===== src/rtl/state_dump_pkg.sv =====
// rtl/state_dump_pkg.sv - shared FSM states and frame geometry for the state dump block
package state_dump_pkg;

  typedef enum logic [1:0] {
    ST_IDLE,
    ST_HDR,
    ST_REG,
    ST_MEM
  } state_t;

  localparam int HDR_WORDS   = 4;
  localparam int NUM_REGS    = 32;
  localparam int DM_WORDS    = 8;
  localparam int FRAME_WORDS = HDR_WORDS + NUM_REGS + DM_WORDS;

  localparam int IDX_W = 6;
  typedef logic [IDX_W-1:0] idx_t;

  // Index of the last word of each section
  localparam idx_t IDX_HDR_LAST = idx_t'(HDR_WORDS - 1);
  localparam idx_t IDX_REG_LAST = idx_t'(HDR_WORDS + NUM_REGS - 1);
  localparam idx_t IDX_LAST     = idx_t'(FRAME_WORDS - 1);

endpackage


===== src/rtl/state_dump_if.sv =====
// rtl/state_dump_if.sv - dump word stream between the state dump block and its sink
interface state_dump_if;
  logic [31:0] dout;
  logic        dout_valid;
  logic        dout_ready;
  logic        dout_last;

  modport master (output dout, output dout_valid, output dout_last, input dout_ready);
  modport slave  (input dout, input dout_valid, input dout_last, output dout_ready);
endinterface


===== src/rtl/state_dump_event_counter.sv =====
// rtl/state_dump_event_counter.sv - 32-bit wrapping event counter with enable
module event_counter (
  input  logic        clk,
  input  logic        rst_n,
  input  logic        en,
  output logic [31:0] count
);

  // Unconditional write keeps the register updated every edge, enable adds 0 or 1
  always_ff @(posedge clk or negedge rst_n) begin
    if (!rst_n) count <= '0;
    else        count <= count + {31'd0, en};
  end

endmodule


===== src/rtl/state_dump.sv =====
// rtl/state_dump.sv - snapshots CPU counters, PC, register file and low data memory
// into a 44-word stream frame on request
module state_dump
  import state_dump_pkg::*;
(
  input  logic         clk_i,
  input  logic         rst_n_i,
  input  logic         start_i,
  input  logic         stall_i,
  input  logic         flush_i,
  input  logic [31:0]  pc_i,
  input  logic         trig_i,
  output logic [4:0]   rf_addr_o,
  input  logic [31:0]  rf_data_i,
  output logic [4:0]   dm_addr_o,
  input  logic [31:0]  dm_data_i,
  output logic         busy_o,
  state_dump_if.master dump
);

  logic [31:0] cycle_cnt, stall_cnt, flush_cnt;

  event_counter u_cycle_cnt (.clk(clk_i), .rst_n(rst_n_i), .en(start_i), .count(cycle_cnt));
  event_counter u_stall_cnt (.clk(clk_i), .rst_n(rst_n_i), .en(stall_i), .count(stall_cnt));
  event_counter u_flush_cnt (.clk(clk_i), .rst_n(rst_n_i), .en(flush_i), .count(flush_cnt));

  state_t      state;
  idx_t        idx;
  logic [31:0] snap_stall, snap_flush, snap_pc;
  logic [31:0] dout_q;
  logic        valid_q, last_q, busy_q;
  logic [4:0]  rf_addr_q, dm_addr_q;

  idx_t        nxt_idx;
  logic [31:0] nxt_word;
  state_t      nxt_state;
  logic [4:0]  nxt_rf_addr, nxt_dm_addr;

  // What the output register holds after the next transfer, and which
  // address must be presented so the word after that is ready in time
  always_comb begin
    nxt_idx     = idx + idx_t'(1);
    nxt_word    = '0;
    nxt_state   = ST_MEM;
    nxt_rf_addr = '0;
    nxt_dm_addr = '0;
    if      (nxt_idx == idx_t'(1))    nxt_word = snap_stall;
    else if (nxt_idx == idx_t'(2))    nxt_word = snap_flush;
    else if (nxt_idx == IDX_HDR_LAST) nxt_word = snap_pc;
    else if (nxt_idx <= IDX_REG_LAST) nxt_word = rf_data_i;
    else                              nxt_word = dm_data_i;
    if      (nxt_idx < IDX_HDR_LAST)  nxt_state = ST_HDR;
    else if (nxt_idx < IDX_REG_LAST)  nxt_state = ST_REG;
    if (nxt_state == ST_REG)
      nxt_rf_addr = 5'(nxt_idx - IDX_HDR_LAST);
    if (nxt_state == ST_MEM && nxt_idx != IDX_LAST)
      nxt_dm_addr = {3'(nxt_idx - IDX_REG_LAST), 2'b00};
  end

  always_ff @(posedge clk_i or negedge rst_n_i) begin
    if (!rst_n_i) begin
      state      <= ST_IDLE;
      idx        <= '0;
      snap_stall <= '0;
      snap_flush <= '0;
      snap_pc    <= '0;
      dout_q     <= '0;
      valid_q    <= 1'b0;
      last_q     <= 1'b0;
      busy_q     <= 1'b0;
      rf_addr_q  <= '0;
      dm_addr_q  <= '0;
    end else begin
      case (state)
        ST_IDLE: begin
          if (trig_i) begin
            // Counter outputs still hold their pre-increment values on this edge
            snap_stall <= stall_cnt;
            snap_flush <= flush_cnt;
            snap_pc    <= pc_i;
            dout_q     <= cycle_cnt;
            valid_q    <= 1'b1;
            last_q     <= 1'b0;
            busy_q     <= 1'b1;
            idx        <= '0;
            state      <= ST_HDR;
          end
        end
        default: begin
          if (valid_q && dump.dout_ready) begin
            if (last_q) begin
              state     <= ST_IDLE;
              idx       <= '0;
              dout_q    <= '0;
              valid_q   <= 1'b0;
              last_q    <= 1'b0;
              busy_q    <= 1'b0;
              rf_addr_q <= '0;
              dm_addr_q <= '0;
            end else begin
              idx       <= nxt_idx;
              dout_q    <= nxt_word;
              last_q    <= (nxt_idx == IDX_LAST);
              state     <= nxt_state;
              rf_addr_q <= nxt_rf_addr;
              dm_addr_q <= nxt_dm_addr;
            end
          end
        end
      endcase
    end
  end

  assign dump.dout       = dout_q;
  assign dump.dout_valid = valid_q;
  assign dump.dout_last  = last_q;
  assign busy_o          = busy_q;
  assign rf_addr_o       = rf_addr_q;
  assign dm_addr_o       = dm_addr_q;

endmodule


===== src/flat_wrapper.sv =====
// flat-port wrapper written by rule: the top's interface ports become plain ports
module state_dump_flat import state_dump_pkg::*;
  (clk_i, rst_n_i, start_i, stall_i, flush_i, pc_i, trig_i, rf_addr_o, rf_data_i, dm_addr_o, dm_data_i, busy_o, dump_dout, dump_dout_valid, dump_dout_last, dump_dout_ready);
  state_dump_if dump_i ();
  input  logic clk_i;
  input  logic rst_n_i;
  input  logic start_i;
  input  logic stall_i;
  input  logic flush_i;
  input  logic [31:0] pc_i;
  input  logic trig_i;
  output logic [4:0] rf_addr_o;
  input  logic [31:0] rf_data_i;
  output logic [4:0] dm_addr_o;
  input  logic [31:0] dm_data_i;
  output logic busy_o;
  output wire logic [$bits(dump_i.dout)-1:0] dump_dout;
  output wire logic [$bits(dump_i.dout_valid)-1:0] dump_dout_valid;
  output wire logic [$bits(dump_i.dout_last)-1:0] dump_dout_last;
  input wire logic [$bits(dump_i.dout_ready)-1:0] dump_dout_ready;
  assign dump_dout = dump_i.dout;
  assign dump_dout_valid = dump_i.dout_valid;
  assign dump_dout_last = dump_i.dout_last;
  assign dump_i.dout_ready = dump_dout_ready;
  state_dump u_core (.clk_i(clk_i), .rst_n_i(rst_n_i), .start_i(start_i), .stall_i(stall_i), .flush_i(flush_i), .pc_i(pc_i), .trig_i(trig_i), .rf_addr_o(rf_addr_o), .rf_data_i(rf_data_i), .dm_addr_o(dm_addr_o), .dm_data_i(dm_data_i), .busy_o(busy_o), .dump(dump_i));
endmodule

===== config.mk =====
export PLATFORM = asap7
export DESIGN_NAME = state_dump_flat
export DESIGN_NICKNAME = d
export VERILOG_FILES = /design/src/rtl/state_dump_pkg.sv /design/src/rtl/state_dump_if.sv /design/src/rtl/state_dump_event_counter.sv /design/src/rtl/state_dump.sv /design/src/flat_wrapper.sv
export SDC_FILE = /design/constraint.sdc
export NUM_CORES = 1
export LEC_CHECK = 0
export ABC_AREA = 0
export BUFFER_PORTS_ARGS = -buffer_cell BUFx2_ASAP7_75t_R
export CORE_MARGIN = 1
export CORE_UTILIZATION = 60
export CORNER = WC
export CTS_CLUSTER_DIAMETER = 20
export DETAILED_ROUTE_END_ITERATION = 12
export PLACE_DENSITY = 0.82
export SETUP_SLACK_MARGIN = 20.0
export SLEW_MARGIN = 20
export SYNTH_ARGS = -nofsm -noshare
export SYNTH_HDL_FRONTEND = slang
export SYNTH_SLANG_ARGS = --single-unit

===== constraint.sdc =====
# times in ps, capacitances in fF
create_clock -name clk_i -period 580 [get_ports clk_i]
set_clock_uncertainty 20 [all_clocks]
set_input_delay 0 -clock clk_i [delete_from_list [all_inputs] [get_ports clk_i]]
set_output_delay 0 -clock clk_i [all_outputs]
set_load 1 [all_outputs]

== After elaboration in Yosys (flattened, before gate mapping) ==
Index checks and enable logic that the tools add are counted.
W data, S select, Z words.

* Flip-flop bits (word level): 244
* Latch bits: 0
* Memory bits (writable): 0
* ROM bits: 0
* Output and inout port bits: 45
* Memories kept: 0

* Add/subtract/negate cells: 6
* Multiply operators: 0
* Div/mod/pow operators: 0
* $lt $le $gt $ge: 3
* Equal/unequal tests: 8
* Shift operators: 0
* Multiplexer cells: 30
* Bitwise logic cells: 1
* Reductions and logical operators: 9

{| class="wikitable"
|+ Operator list
! cell !! count
|-
| $mux W32 || 8
|-
| $add A32 B1 Y32 || 3
|-
| $mux W6 || 4
|-
| $mux W5 || 4
|-
| $eq A6 B2 Y1 const B || 2
|-
| $mux W2 || 5
|-
| $mux W1 || 9
|-
| $add A6 B1 Y6 const B || 1
|-
| $eq A6 B1 Y1 const B || 1
|-
| $eq A6 B6 Y1 const B || 1
|-
| $le A6 B6 Y1 const B || 1
|-
| $lt A6 B2 Y1 const B || 1
|-
| $lt A6 B6 Y1 const B || 1
|-
| $ne A6 B6 Y1 const B || 1
|-
| $reduce_and A2 Y1 || 3
|-
| $sub A5 B2 Y5 const B || 1
|-
| $eq A2 B2 Y1 const B || 2
|-
| $reduce_bool A2 Y1 || 2
|-
| $reduce_and A3 Y1 || 1
|-
| $sub A3 B2 Y3 const B || 1
|-
| $logic_and A1 B1 Y1 || 2
|-
| $logic_not A2 Y1 || 1
|-
| $ne A2 B2 Y1 const B || 1
|-
| $not A1 Y1 || 1
|}

== Longest topological paths before layout ==
Gate-level depths: netlist of run 1.

* Word-level depth: 9
* Mapped depth: 9
* Gate-level depth less buffers: 5

== By module ==
Synthesis of run 1 repeated with hierarchy kept, for this count alone.

* Cell total of the unflattened synthesis: 1335
* Area total of the unflattened synthesis: 192.135 µm²

{| class="wikitable"
|+ By module, submodules not included
! module !! times used !! cells each !! area an instance (µm²) !! sequential area each (µm²)
|-
| state_dump || 1 || 894 || 121.276 || 55.346
|-
| event_counter || 3 || 147 || 23.620 || 12.131
|}

== Worst setup path before layout of run 1 ==
No wires, ideal clock.

* Kind: register -> register
* Start: register u_core.u_stall_cnt.count[1]
* End: register u_core.u_stall_cnt.count[31]
* Arrival time: 494.8 ps
* Required time: 525.8 ps
* Slack: 30.9 ps
* Stages on the path, launching flop included: 7
* Cells stage by stage: DFFASRHQNx1 > OR3x1 > OR5x1 > OR5x1 > BUFx3 > OR5x1 > XOR2x2

* Longest elaborated chain between the ends: 1

{| class="wikitable"
|+ Ends and longest elaborated chain
! what !! line !! source
|-
| start: declaration || state_dump_event_counter.sv:6 || <nowiki>output logic [31:0] count</nowiki>
|-
| start signal: assignment || state_dump_event_counter.sv:12 || <nowiki>else count <= count + {31'd0, en};</nowiki>
|-
| $add A32 B1 Y32 || state_dump_event_counter.sv:12 ||
|}

Every way passes these cells.
A chain may end at the register's enable or synchronous reset.

== Worst setup path in the final report of run 1 ==
* Start: register u_core.idx[2]
* End: register u_core.dout_q[5] (netlist: u_core.dump.dout[5])

* Longest elaborated chain between the ends: 9

{| class="wikitable"
|+ Ends and longest elaborated chain
! what !! line !! source
|-
| start: declaration || state_dump.sv:28 || <nowiki>idx_t idx;</nowiki>
|-
| start signal: assignment || state_dump.sv:101 || <nowiki>idx <= nxt_idx;</nowiki>
|-
| $add A6 B1 Y6 * || state_dump.sv:42 || <nowiki>nxt_idx = idx + idx_t'(1);</nowiki>
|-
| $le A6 B6 Y1 || state_dump.sv:50 || <nowiki>else if (nxt_idx <= IDX_REG_LAST) nxt_word = rf_data_i;</nowiki>
|-
| $mux W32 || state_dump.sv:50 ||
|-
| $mux W32 || state_dump.sv:49 || <nowiki>else if (nxt_idx == IDX_HDR_LAST) nxt_word = snap_pc;</nowiki>
|-
| $mux W32 || state_dump.sv:48 || <nowiki>else if (nxt_idx == idx_t'(2)) nxt_word = snap_flush;</nowiki>
|-
| $mux W32 * || state_dump.sv:47 || <nowiki>if (nxt_idx == idx_t'(1)) nxt_word = snap_stall;</nowiki>
|-
| $mux W32 * || state_dump.sv:91 || <nowiki>if (last_q) begin</nowiki>
|-
| $mux W32 * || state_dump.sv:90 || <nowiki>if (valid_q && dump.dout_ready) begin</nowiki>
|-
| $mux W32 * || state_dump.sv:74 || <nowiki>case (state)</nowiki>
|-
| end signal: assignment || state_dump.sv:81 || <nowiki>dout_q <= cycle_cnt;</nowiki>
|-
| end signal: assignment || state_dump.sv:102 || <nowiki>dout_q <= nxt_word;</nowiki>
|-
| end: declaration || state_dump.sv:30 || <nowiki>logic [31:0] dout_q;</nowiki>
|}

Mark *: on every way between the ends. The rest lies on a longest branch, timed or not. The select of a mux whose other input is x is not followed.

==> run_summary.xml, run 1 <==
<?xml version="1.0" encoding="UTF-8"?>
<metrics>
  <group name="status">
    <metric name="run_status" unit="">finished, final reports clean</metric>
  </group>
  <group name="critical_path">
    <metric name="max_stage_delay" unit="ps">127</metric>
    <metric name="worstSetupStartpointType" unit="">flop</metric>
    <metric name="crit_chain" unit="">OR5x1 -&gt; OA211x2 -&gt; BUFx6f -&gt; OR2x2 -&gt; BUFx2 -&gt; AOI221x1 -&gt; OA31x2</metric>
    <metric name="criticalPathCategory" unit="">reg -&gt; reg</metric>
    <metric name="critPathRequiredTime" unit="ps">677</metric>
    <metric name="largest_fanout_on_the_critical_path" unit="">17</metric>
    <metric name="timing.critical_path.to_type" unit="">flop</metric>
    <metric name="arrival" unit="ps">668</metric>
    <metric name="crit_path_top_delay_cell" unit="">DFFASRHQNx1_ASAP7_75t_R</metric>
  </group>
  <group name="place">
    <metric name="place.port_buffers" unit="">145</metric>
    <metric name="pre_cts_setup_slack" unit="ps">37.6</metric>
    <metric name="place.detailed.hpwl" unit="mm">2.96</metric>
    <metric name="place.gp.congestion" unit="">0.587</metric>
  </group>
  <group name="timing">
    <metric name="setup_tns" unit="ps">0</metric>
    <metric name="final.hold.worst_slack" unit="ps">4.32</metric>
    <metric name="timing.slew.headroom" unit="%">34.4</metric>
    <metric name="layout_min_cycle_time" unit="ps">571</metric>
    <metric name="timing.final.max_slew_violations" unit="">0</metric>
    <metric name="timing_hold_violations_final" unit="">0</metric>
    <metric name="achievable-frequency" unit="MHz">1750</metric>
    <metric name="layout_worst_path_cycle_share" unit="%">98.5</metric>
    <metric name="setup_viol" unit="">0</metric>
    <metric name="worst_slew_pin_slew" unit="ps">210</metric>
    <metric name="grt_setup_unrepaired" unit="">yes</metric>
    <metric name="final.setup.worst_slack" unit="ps">8.87</metric>
  </group>
  <group name="yosys">
    <metric name="synth.lib_cells_used.distinct" unit="">36</metric>
    <metric name="syn_avg_cell_area" unit="µm²">0.161</metric>
    <metric name="synthesis.instances" unit="">1176</metric>
    <metric name="syn-cell-area" unit="µm²">189</metric>
    <metric name="synth_seq_cells" unit="">242</metric>
    <metric name="synth.yosys.warnings" unit="">1</metric>
    <metric name="synth-seq-area-share" unit="%">48.5</metric>
    <metric name="synthArstFlopShare" unit="%">100</metric>
    <metric name="dominantRegCellSynth" unit="">DFFASRHQNx1_ASAP7_75t_R</metric>
  </group>
  <group name="floorplanning">
    <metric name="fp.dieH" unit="µm">19.8</metric>
    <metric name="floorplan.core_area" unit="µm²">311</metric>
    <metric name="row_count" unit="">65</metric>
    <metric name="die-width" unit="µm">19.8</metric>
    <metric name="initial_utilization" unit="%">60.9</metric>
    <metric name="io_pins" unit="">148</metric>
    <metric name="fp.dieArea" unit="µm²">390</metric>
  </group>
  <group name="layout">
    <metric name="multiInputGateArea" unit="µm²">86.0</metric>
    <metric name="final_cell_mix" unit="">BUFx2_ASAP7_75t_R, DFFASRHQNx1_ASAP7_75t_R, TIEHIx1_ASAP7_75t_R, INVx1_ASAP7_75t_R, AND2x2_ASAP7_75t_R</metric>
    <metric name="mostFrequentLayoutCell" unit="">BUFx2_ASAP7_75t_R</metric>
    <metric name="number_of_antenna_diodes" unit="">0</metric>
    <metric name="syn2layout_area_growth" unit="%">34.2</metric>
    <metric name="nNetsFinal" unit="">2113</metric>
    <metric name="register_area" unit="µm²">91.7</metric>
    <metric name="final_layout_size_suffix_gt1_share" unit="%">47.3</metric>
    <metric name="fill_cells" unit="">1040</metric>
  </group>
  <group name="drt">
    <metric name="detailedRoute.firstPassIterationCount" unit="">5</metric>
    <metric name="antenna_left" unit="">0</metric>
    <metric name="drt-initial-drc-count" unit="">523</metric>
    <metric name="route.vias.total" unit="">16800</metric>
    <metric name="detail_route.drc_violations" unit="">0</metric>
    <metric name="post_drt_wl_per_cell" unit="µm">2.66</metric>
    <metric name="routed_via_density" unit="">7.77</metric>
    <metric name="routed_wirelength" unit="mm">5.75</metric>
  </group>
  <group name="clock_network">
    <metric name="clock_path_buffers" unit="">3</metric>
    <metric name="clk_pin_slew_worst_paths" unit="ps">25</metric>
    <metric name="h-tree-depth" unit="">1</metric>
    <metric name="clk_latency" unit="ps">153</metric>
    <metric name="clock-sinks" unit="">242</metric>
    <metric name="clock_tree.root_cell" unit="">BUFx4_ASAP7_75t_R</metric>
    <metric name="cts_tree" unit="">done</metric>
    <metric name="tritoncts.num_buffers" unit="">30</metric>
  </group>
  <group name="global_route">
    <metric name="gr-usage-all-layers" unit="%">15.2</metric>
    <metric name="first_global_vias" unit="">14200</metric>
    <metric name="global_route.overflow_total" unit="">0</metric>
    <metric name="grt_max_degree" unit="">97</metric>
    <metric name="grt_pass1_wl" unit="mm">7.55</metric>
  </group>
  <group name="min_path">
    <metric name="holdCritPathClass" unit="">in -&gt; reg</metric>
  </group>
  <group name="pwr">
    <metric name="p_total" unit="mW">0.904</metric>
    <metric name="vdd_ir_drop_max" unit="µV">1720</metric>
    <metric name="power_per_cell_area" unit="nW/µm²">3560</metric>
    <metric name="leakagePower" unit="nW">2820</metric>
  </group>
  <group name="job">
    <metric name="max_cap_viol" unit="">0</metric>
  </group>
</metrics>
## stage by stage
step / instance area, µm² / cells / util [%]
after CTS: 245 / 2050 / 79.0
final: 254 / 2160 / 81.7
after detailed placement: 212 / 1655 / 68.3
after global placement: 212 / 1655 / 68.3
after global routing: 254 / 2160 / 81.7
after floorplan: 200 / 1418 / -
## worst max-delay path, delay by kind of cell, from the launching register on
family	cells	cell delay (ps)
buffers and inverters	2	82
AOI/OAI and AO/OA	3	175
and+or+nand+nor	2	128
DFF	1	127
## flip-flops by register name, summed over array words and instances, names as in the netlist
register and cells:
u_core.dump.dout 32, u_core.snap_flush 32, u_core.snap_pc 32, u_core.snap_stall 32, u_core.u_cycle_cnt.count 32, u_core.u_flush_cnt.count 32, u_core.u_stall_cnt.count 32, u_core.idx 6
u_core.rf_addr_o 5, u_core.dm_addr_o 3, u_core.state 2, u_core.dump.dout_last 1, u_core.dump.dout_valid 1
## report_power, final
| group | internal, mW | total [mW] | switching (mW) |
|---|---|---|---|
| Clock | 0.205 | 0.348 | 0.143 |
| Combinational | 0.0914 | 0.161 | 0.0671 |
| Sequential | 0.353 | 0.395 | 0.0407 |
## per-layer routing
layer	vias to the layer above	track usage, %	routed length [µm]
M5	8	5.90	411
M3	2126	32.1	2940
M1	5491	-	-
M4	384	3.95	910
M7	-	0.232	7
M6	4	0.0163	5
M2	8760	32.6	1470
## path summary, 6_finish.rpt
path                                              to                 from  cells past startpoint  slack [ps]
min in group asynchronous          u_core.snap_pc[4]              rst_n_i                      7          13
worst min-delay path            u_core.dump.dout[28]        dm_data_i[28]                      7           4
worst min register to register   u_core.dm_addr_o[3]  u_core.dm_addr_o[3]                      1          64
worst max register to register   u_core.dump.dout[5]        u_core.idx[2]                      7           9
max in group asynchronous       u_core.dump.dout[20]              rst_n_i                      8         307
worst max-delay path             u_core.dump.dout[5]        u_core.idx[2]                      7           9
## synthesized netlist by cell type (4+ instances only)
| library cell | count | area [µm²] |
|---|---|---|
| AND2x2_ASAP7_75t_R | 98 | 8.57 |
| AND3x1_ASAP7_75t_R | 9 | 0.787 |
| AND4x1_ASAP7_75t_R | 11 | 1.12 |
| AO21x1_ASAP7_75t_R | 38 | 3.32 |
| AO221x1_ASAP7_75t_R | 35 | 5.10 |
| AO32x1_ASAP7_75t_R | 4 | 0.467 |
| AOI21x1_ASAP7_75t_R | 66 | 7.70 |
| AOI221x1_ASAP7_75t_R | 39 | 7.96 |
| AOI22x1_ASAP7_75t_R | 5 | 0.729 |
| BUFx2_ASAP7_75t_R | 72 | 5.25 |
| BUFx3_ASAP7_75t_R | 8 | 0.700 |
| DFFASRHQNx1_ASAP7_75t_R | 242 | 91.7 |
| INVx1_ASAP7_75t_R | 121 | 5.29 |
| NAND2x1_ASAP7_75t_R | 52 | 4.55 |
| NOR2x1_ASAP7_75t_R | 29 | 2.54 |
| OA211x2_ASAP7_75t_R | 4 | 0.467 |
| OA21x2_ASAP7_75t_R | 5 | 0.510 |
| OA31x2_ASAP7_75t_R | 25 | 5.47 |
| OAI21x1_ASAP7_75t_R | 23 | 2.68 |
| OAI22x1_ASAP7_75t_R | 18 | 2.62 |
| OR2x2_ASAP7_75t_R | 48 | 4.20 |
| OR3x1_ASAP7_75t_R | 68 | 5.95 |
| OR4x1_ASAP7_75t_R | 35 | 3.57 |
| OR5x1_ASAP7_75t_R | 20 | 2.33 |
| XNOR2x2_ASAP7_75t_R | 28 | 4.49 |
| XOR2x2_ASAP7_75t_R | 55 | 8.82 |
## repair_timing
| action | CTS | global route |
|---|---|---|
| setup endpoints to repair | 0 | 23 |
| setup buffers | 0 | 5 |
| hold buffers | 343 | 102 |
| hold endpoints to repair | 372 | 55 |
## layout make-up
| cell class | count | area share [%] |
|---|---|---|
| well taps | 130 | 1.49 |
| flip-flops and latches | 242 | 36.1 |
| tie cells | 244 | 4.20 |
| clock inverters | 1 | 0.0402 |
| repair buffers | 642 | 19.1 |
| inverters | 121 | 2.09 |
| clock buffers | 51 | 3.15 |
| multi-input cells | 729 | 33.9 |
## cells by family after synthesis
| group | Yosys count | share of synthesized area (%) |
|---|---|---|
| and+or+nand+nor | 378 | 18.4 |
| AOI/OAI and AO/OA | 266 | 19.9 |
| DFF | 242 | 48.5 |
| buffers and inverters | 204 | 6.14 |
| xor gates and xnor gates | 84 | 7.12 |
| other | 2 | 0.0462 |
Note: power is estimated with default switching activity, not from simulation.
==> run 2, diff against run 1 <==
--- a/config.mk
+++ b/config.mk
@@ -11,8 +11,9 @@
 export CORE_UTILIZATION = 60
 export CORNER = WC
 export CTS_CLUSTER_DIAMETER = 20
+export CTS_CLUSTER_SIZE = 12
 export DETAILED_ROUTE_END_ITERATION = 12
-export PLACE_DENSITY = 0.82
+export PLACE_DENSITY = 0.9
 export SETUP_SLACK_MARGIN = 20.0
 export SLEW_MARGIN = 20
 export SYNTH_ARGS = -nofsm -noshare
==> run 2 against run 1 <==
Sequential share of layout area up 0.87 points. Clock power down 31%. Final cell count down 2.5%. Power down 11%. Hold slack worse by 0.46 ps. Core utilization down 1.9 points. Count of clock-buffer cells in the layout down 26. Routed wire length up 11%. Via count up 3.5%. Combinational power up 4%. Setup slack worse by 3.4 ps. Critical path depth unchanged. Critical endpoint is now u_core.snap_pc[30]. Largest power group unchanged.
==> run_summary.xml, run 2 (same netlist as run 1, synthesis figures left out) <==
<?xml version="1.0" encoding="UTF-8"?>
<metrics>
  <group name="status">
    <metric name="run_status" unit="">finished, final reports clean</metric>
  </group>
  <group name="global_route">
    <metric name="first_global_vias" unit="">14700</metric>
    <metric name="grt_max_degree" unit="">92</metric>
    <metric name="grt_pass1_wl" unit="mm">8.41</metric>
    <metric name="gr-usage-all-layers" unit="%">17.3</metric>
    <metric name="global_route.overflow_total" unit="">0</metric>
  </group>
  <group name="drt">
    <metric name="antenna_left" unit="">0</metric>
    <metric name="post_drt_wl_per_cell" unit="µm">3.03</metric>
    <metric name="routed_via_density" unit="">8.24</metric>
    <metric name="detail_route.drc_violations" unit="">0</metric>
    <metric name="drt-initial-drc-count" unit="">673</metric>
    <metric name="routed_wirelength" unit="mm">6.38</metric>
    <metric name="detailedRoute.firstPassIterationCount" unit="">4</metric>
    <metric name="route.vias.total" unit="">17400</metric>
  </group>
  <group name="critical_path">
    <metric name="setup.reg_to_reg.worst_slack" unit="ps">5</metric>
    <metric name="crit-reg2reg-launch" unit="">u_core.state[0]</metric>
    <metric name="timing.critical_path.to_type" unit="">flop</metric>
    <metric name="r2r_cells" unit="">7</metric>
    <metric name="criticalPathCategory" unit="">reg -&gt; reg</metric>
    <metric name="arrival" unit="ps">667</metric>
    <metric name="worstSetupStartpointType" unit="">flop</metric>
    <metric name="crit-reg2reg-capture" unit="">u_core.snap_pc[30]</metric>
    <metric name="largest_fanout_on_the_critical_path" unit="">34</metric>
    <metric name="critPathRequiredTime" unit="ps">672</metric>
  </group>
  <group name="layout">
    <metric name="nNetsFinal" unit="">2079</metric>
    <metric name="number_of_antenna_diodes" unit="">0</metric>
    <metric name="final_layout_size_suffix_gt1_share" unit="%">46.0</metric>
    <metric name="finish.cell_count_without_fillers" unit="">2106</metric>
    <metric name="mostFrequentLayoutCell" unit="">BUFx2_ASAP7_75t_R</metric>
    <metric name="syn2layout_area_growth" unit="%">31.1</metric>
    <metric name="final_cell_mix" unit="">BUFx2_ASAP7_75t_R, DFFASRHQNx1_ASAP7_75t_R, TIEHIx1_ASAP7_75t_R, INVx1_ASAP7_75t_R, AND2x2_ASAP7_75t_R</metric>
  </group>
  <group name="timing">
    <metric name="setup_viol" unit="">0</metric>
    <metric name="timing.final.max_slew_violations" unit="">0</metric>
    <metric name="achievable-frequency" unit="MHz">1740</metric>
    <metric name="layout_min_cycle_time" unit="ps">575</metric>
    <metric name="layout_worst_path_cycle_share" unit="%">99.1</metric>
    <metric name="timing.slew.headroom" unit="%">26.1</metric>
    <metric name="grt_setup_unrepaired" unit="">yes</metric>
    <metric name="worst_slew_pin_slew" unit="ps">237</metric>
    <metric name="setup_tns" unit="ps">0</metric>
    <metric name="final.setup.worst_slack" unit="ps">5.49</metric>
    <metric name="timing_hold_violations_final" unit="">0</metric>
  </group>
  <group name="pwr">
    <metric name="power_per_cell_area" unit="nW/µm²">3230</metric>
    <metric name="leakagePower" unit="nW">2720</metric>
    <metric name="vdd_ir_drop_max" unit="µV">1970</metric>
    <metric name="cellInternalPower" unit="mW">0.553</metric>
    <metric name="p_total" unit="mW">0.802</metric>
    <metric name="power.sequential.fraction" unit="%">49.2</metric>
    <metric name="switching_share" unit="%">30.7</metric>
    <metric name="clock_power_share" unit="%">30.0</metric>
    <metric name="switching_power_of_the_nets" unit="mW">0.247</metric>
    <metric name="share_comb_of_total_power" unit="%">20.8</metric>
  </group>
  <group name="place">
    <metric name="place.gp.congestion" unit="">0.596</metric>
    <metric name="place.port_buffers" unit="">145</metric>
    <metric name="place.detailed.hpwl" unit="mm">3.18</metric>
    <metric name="pre_cts_setup_slack" unit="ps">36.1</metric>
    <metric name="numPlacedInstances" unit="">1666</metric>
  </group>
  <group name="clock_network">
    <metric name="h-tree-depth" unit="">1</metric>
    <metric name="clock_tree.root_cell" unit="">BUFx4_ASAP7_75t_R</metric>
    <metric name="clock-sinks" unit="">242</metric>
    <metric name="clk_latency" unit="ps">146</metric>
    <metric name="tritoncts.num_buffers" unit="">24</metric>
    <metric name="clock_path_buffers" unit="">3</metric>
    <metric name="clk_pin_slew_worst_paths" unit="ps">29</metric>
    <metric name="cts_tree" unit="">done</metric>
  </group>
  <group name="floorplanning">
    <metric name="row_count" unit="">65</metric>
    <metric name="io_pins" unit="">148</metric>
    <metric name="initial_utilization" unit="%">60.9</metric>
    <metric name="floorplan.core_area" unit="µm²">311</metric>
    <metric name="fp.dieH" unit="µm">19.8</metric>
    <metric name="die-width" unit="µm">19.8</metric>
    <metric name="fp.dieArea" unit="µm²">390</metric>
  </group>
  <group name="min_path">
    <metric name="holdCritPathClass" unit="">in -&gt; reg</metric>
    <metric name="worstHoldPathCells" unit="">7</metric>
    <metric name="hold-path-endpoint" unit="">u_core.dump.dout[24]</metric>
    <metric name="hold_path.startpoint" unit="">dm_data_i[24]</metric>
  </group>
  <group name="job">
    <metric name="max_cap_viol" unit="">0</metric>
  </group>
</metrics>
-- run 2: how the worst max path moves through the flow --
stage	depth (start not counted)	slack, ps	endpoint	from
after global routing	7	3	u_core.snap_pc[29]	u_core.state[0]
final	7	5	u_core.snap_pc[30]	u_core.state[0]
after CTS	5	24	u_core.u_stall_cnt.count[27]	u_core.u_stall_cnt.count[3]
after floorplan	6	31	u_core.u_stall_cnt.count[31]	u_core.u_stall_cnt.count[1]
after global placement	5	42	u_core.u_stall_cnt.count[30]	u_core.u_stall_cnt.count[3]
after detailed placement	5	36	u_core.u_stall_cnt.count[27]	u_core.u_stall_cnt.count[3]
-- run 2: what timing repair did --
action / 4_1_cts / 5_1_grt
setup buffers: 0 / 7
hold endpoints to repair: 378 / 39
setup endpoints to repair: 0 / 34
hold buffers: 341 / 65
-- run 2: worst max-delay path, cell delays in order (launching register included) --
cell                     delay [ps]
DFFASRHQNx1_ASAP7_75t_R         128
AND3x1_ASAP7_75t_R              113
BUFx6f_ASAP7_75t_R               80
BUFx6f_ASAP7_75t_R               62
AND2x2_ASAP7_75t_R               43
BUFx2_ASAP7_75t_R                26
AO21x1_ASAP7_75t_R               25
BUFx2_ASAP7_75t_R                29
-- run 2: power by group through the flow --
stage / Sequential (mW) / Combinational, mW / Clock, mW
floorplan: 0.396 / 0.0849 / 0
global placement: 0.396 / 0.120 / 0
detailed placement: 0.398 / 0.123 / 0
CTS: 0.391 / 0.149 / 0.230
global route: 0.396 / 0.171 / 0.247
finish: 0.394 / 0.167 / 0.241
-- run 2: metal layers --
layer | vias to the layer above | GRT usage (%) | wire [µm]
M7 | - | 0 | 21
M6 | 11 | 0 | 12
M5 | 31 | 6.39 | 448
M4 | 433 | 5.41 | 1260
M3 | 2697 | 37.8 | 3230
M2 | 8789 | 34.9 | 1400
M1 | 5402 | - | -
-- run 2: through the flow --
stage	instance area [µm²]	hold WS [ps]	utilization, %
6_report	248	3.86	79.8
5_1_grt	248	-0.322	79.8
4_1_cts	242	-54.9	78.0
3_5_place_dp	213	16.6	68.5
3_3_place_gp	213	16.4	68.5
2_1_floorplan	200	-48.2	-
-- run 2: final cells by class --
class	count	area [µm²]
multi-input combinational	729	86.2
tap	130	3.79
fill	942	62.7
sequential	242	91.7
inverter	121	5.32
timing repair buffer	614	46.1
clock inverter	1	0.146
clock buffer	25	4.16
tie	244	10.7
==> run 3, diff against run 2 <==
==> constraint.sdc (replaced) <==
# times in ps, capacitances in fF
create_clock -name clk_i -period 570 [get_ports clk_i]
set_clock_uncertainty 20 [all_clocks]
set_input_delay 0 -clock clk_i [delete_from_list [all_inputs] [get_ports clk_i]]
set_output_delay 0 -clock clk_i [all_outputs]
set_load 1 [all_outputs]
==> run 3 against run 2 <==
Via count decreased by 1.7%. Sequential share of layout area up 0.054 points. Clock power is 2% higher. Maximum frequency rose by 1.5%. Critical path type unchanged.
==> run_summary.xml, run 3 (same netlist as run 1, synthesis figures left out) <==
<?xml version="1.0" encoding="UTF-8"?>
<metrics>
  <group name="critical_path">
    <metric name="criticalPathCategory" unit="">reg -&gt; reg</metric>
    <metric name="timing.critical_path.to_type" unit="">flop</metric>
    <metric name="largest_fanout_on_the_critical_path" unit="">16</metric>
    <metric name="r2r_cells" unit="">8</metric>
    <metric name="arrival" unit="ps">656</metric>
    <metric name="worstSetupStartpointType" unit="">flop</metric>
    <metric name="critPathRequiredTime" unit="ps">660</metric>
  </group>
  <group name="layout">
    <metric name="final_cell_mix" unit="">BUFx2_ASAP7_75t_R, DFFASRHQNx1_ASAP7_75t_R, TIEHIx1_ASAP7_75t_R, INVx1_ASAP7_75t_R, AND2x2_ASAP7_75t_R</metric>
    <metric name="number_of_antenna_diodes" unit="">0</metric>
    <metric name="mostFrequentLayoutCell" unit="">BUFx2_ASAP7_75t_R</metric>
    <metric name="syn2layout_area_growth" unit="%">30.9</metric>
    <metric name="nNetsFinal" unit="">2080</metric>
    <metric name="final_layout_size_suffix_gt1_share" unit="%">46.1</metric>
  </group>
  <group name="global_route">
    <metric name="m4_usage" unit="%">4.50</metric>
    <metric name="first_global_vias" unit="">14700</metric>
    <metric name="grt_busiest_layer" unit="">M3</metric>
    <metric name="globalRoutem2Util" unit="%">34.3</metric>
    <metric name="gr-usage-all-layers" unit="%">17.0</metric>
    <metric name="grt_pass1_wl" unit="mm">8.27</metric>
    <metric name="grt_max_degree" unit="">94</metric>
    <metric name="grt.m3_usage" unit="%">37.4</metric>
    <metric name="global_route.overflow_total" unit="">0</metric>
  </group>
  <group name="place">
    <metric name="place.port_buffers" unit="">145</metric>
    <metric name="place.detailed.hpwl" unit="mm">3.11</metric>
    <metric name="place.gp.congestion" unit="">0.594</metric>
  </group>
  <group name="drt">
    <metric name="drt-initial-drc-count" unit="">495</metric>
    <metric name="detailedRoute.firstPassIterationCount" unit="">7</metric>
    <metric name="antenna_left" unit="">0</metric>
    <metric name="route.vias.total" unit="">17100</metric>
    <metric name="routed_via_density" unit="">8.10</metric>
    <metric name="post_drt_wl_per_cell" unit="µm">2.96</metric>
    <metric name="routed_wirelength" unit="mm">6.23</metric>
    <metric name="detail_route.drc_violations" unit="">0</metric>
  </group>
  <group name="clock_network">
    <metric name="clock-sinks" unit="">242</metric>
    <metric name="cts_tree" unit="">done</metric>
    <metric name="clk_latency" unit="ps">147</metric>
    <metric name="tritoncts.num_buffers" unit="">24</metric>
    <metric name="clock_path_buffers" unit="">3</metric>
    <metric name="clock_tree.root_cell" unit="">BUFx4_ASAP7_75t_R</metric>
    <metric name="h-tree-depth" unit="">1</metric>
    <metric name="clk_pin_slew_worst_paths" unit="ps">26</metric>
  </group>
  <group name="floorplanning">
    <metric name="io_pins" unit="">148</metric>
    <metric name="initial_utilization" unit="%">60.9</metric>
    <metric name="die-width" unit="µm">19.8</metric>
    <metric name="floorplan.core_area" unit="µm²">311</metric>
    <metric name="fp.dieH" unit="µm">19.8</metric>
    <metric name="fp.dieArea" unit="µm²">390</metric>
    <metric name="row_count" unit="">65</metric>
  </group>
  <group name="min_path">
    <metric name="worstHoldPathCells" unit="">7</metric>
    <metric name="holdCritPathClass" unit="">in -&gt; reg</metric>
  </group>
  <group name="timing">
    <metric name="setup_viol" unit="">0</metric>
    <metric name="timing.final.max_slew_violations" unit="">0</metric>
    <metric name="layout_worst_path_cycle_share" unit="%">99.3</metric>
    <metric name="layout_min_cycle_time" unit="ps">566</metric>
    <metric name="setup_tns" unit="ps">0</metric>
    <metric name="worst_slew_pin_slew" unit="ps">242</metric>
    <metric name="timing.slew.headroom" unit="%">24.5</metric>
    <metric name="timing_hold_violations_final" unit="">0</metric>
    <metric name="grt_setup_unrepaired" unit="">yes</metric>
    <metric name="achievable-frequency" unit="MHz">1770</metric>
  </group>
  <group name="pwr">
    <metric name="p_total" unit="mW">0.813</metric>
    <metric name="vdd_ir_drop_max" unit="µV">1610</metric>
    <metric name="power_per_cell_area" unit="nW/µm²">3280</metric>
    <metric name="leakagePower" unit="nW">2700</metric>
  </group>
  <group name="job">
    <metric name="max_cap_viol" unit="">0</metric>
  </group>
  <group name="status">
    <metric name="run_status" unit="">finished, final reports clean</metric>
  </group>
</metrics>
## run 3: per-stage QoR
step,setup WS [ps],hold slack (ps),instance area [µm²],instances,util [%]
after floorplan,20.9,-48.2,200,1418,-
after global placement,33.4,16.3,213,1663,68.4
after detailed placement,30.0,16.7,213,1663,68.4
after CTS,21.9,-55.9,242,2030,77.8
after global routing,5.24,-3.71,248,2107,79.7
final,3.81,0.601,248,2107,79.7
## run 3: repair_timing
action | in CTS | in global routing
endpoints found under the hold margin | 409 | 38
gates cloned | 0 | 0
setup endpoints to repair | 2 | 36
pin swaps | 1 | 5
setup buffers | 0 | 9
hold buffers | 341 | 68
## run 3: per-layer routing
layer | vias up | wire length [µm]
M7 | - | 14
M6 | 8 | 14
M5 | 14 | 491
M4 | 462 | 1160
M3 | 2557 | 3140
M2 | 8631 | 1410
M1 | 5402 | -
## run 3: critical path: stages, from the launching register on
cell and delay, ps:
DFFASRHQNx1_ASAP7_75t_R 114, BUFx2_ASAP7_75t_R 58, XOR2x2_ASAP7_75t_R 47, NAND2x1_ASAP7_75t_R 31, NAND2x1_ASAP7_75t_R 49, BUFx3_ASAP7_75t_R 69
AO221x1_ASAP7_75t_R 73, AOI22x1_ASAP7_75t_R 28, BUFx2_ASAP7_75t_R 33
## run 3: cell type report
class / count / area [µm²]
clock inverter: 1 / 0.146
clock buffer: 25 / 4.16
timing repair buffer: 616 / 46.0
tap: 130 / 3.79
fill: 897 / 63.1
inverter: 121 / 5.31
multi-input combinational: 728 / 85.9
tie: 244 / 10.7
sequential: 242 / 91.7
## run 3: power breakdown
part	internal [mW]	total [mW]	switching [mW]
sequential	0.359	0.400	0.0406
combinational	0.0919	0.167	0.0729
clock	0.111	0.246	0.135
## run 3: path summary, 6_finish.rpt
check / start / end / slack, ps
worst max register to register: u_core.idx[1] / u_core.dump.dout[10] / 4
worst max-delay path: u_core.idx[1] / u_core.dump.dout[10] / 4
max in group asynchronous: rst_n_i / u_core.snap_pc[30] / 404
min in group asynchronous: rst_n_i / u_core.snap_flush[31] / 20
worst min-delay path: rf_data_i[23] / u_core.dump.dout[23] / 0.6
worst min register to register: u_core.snap_flush[16] / u_core.snap_flush[16] / 67
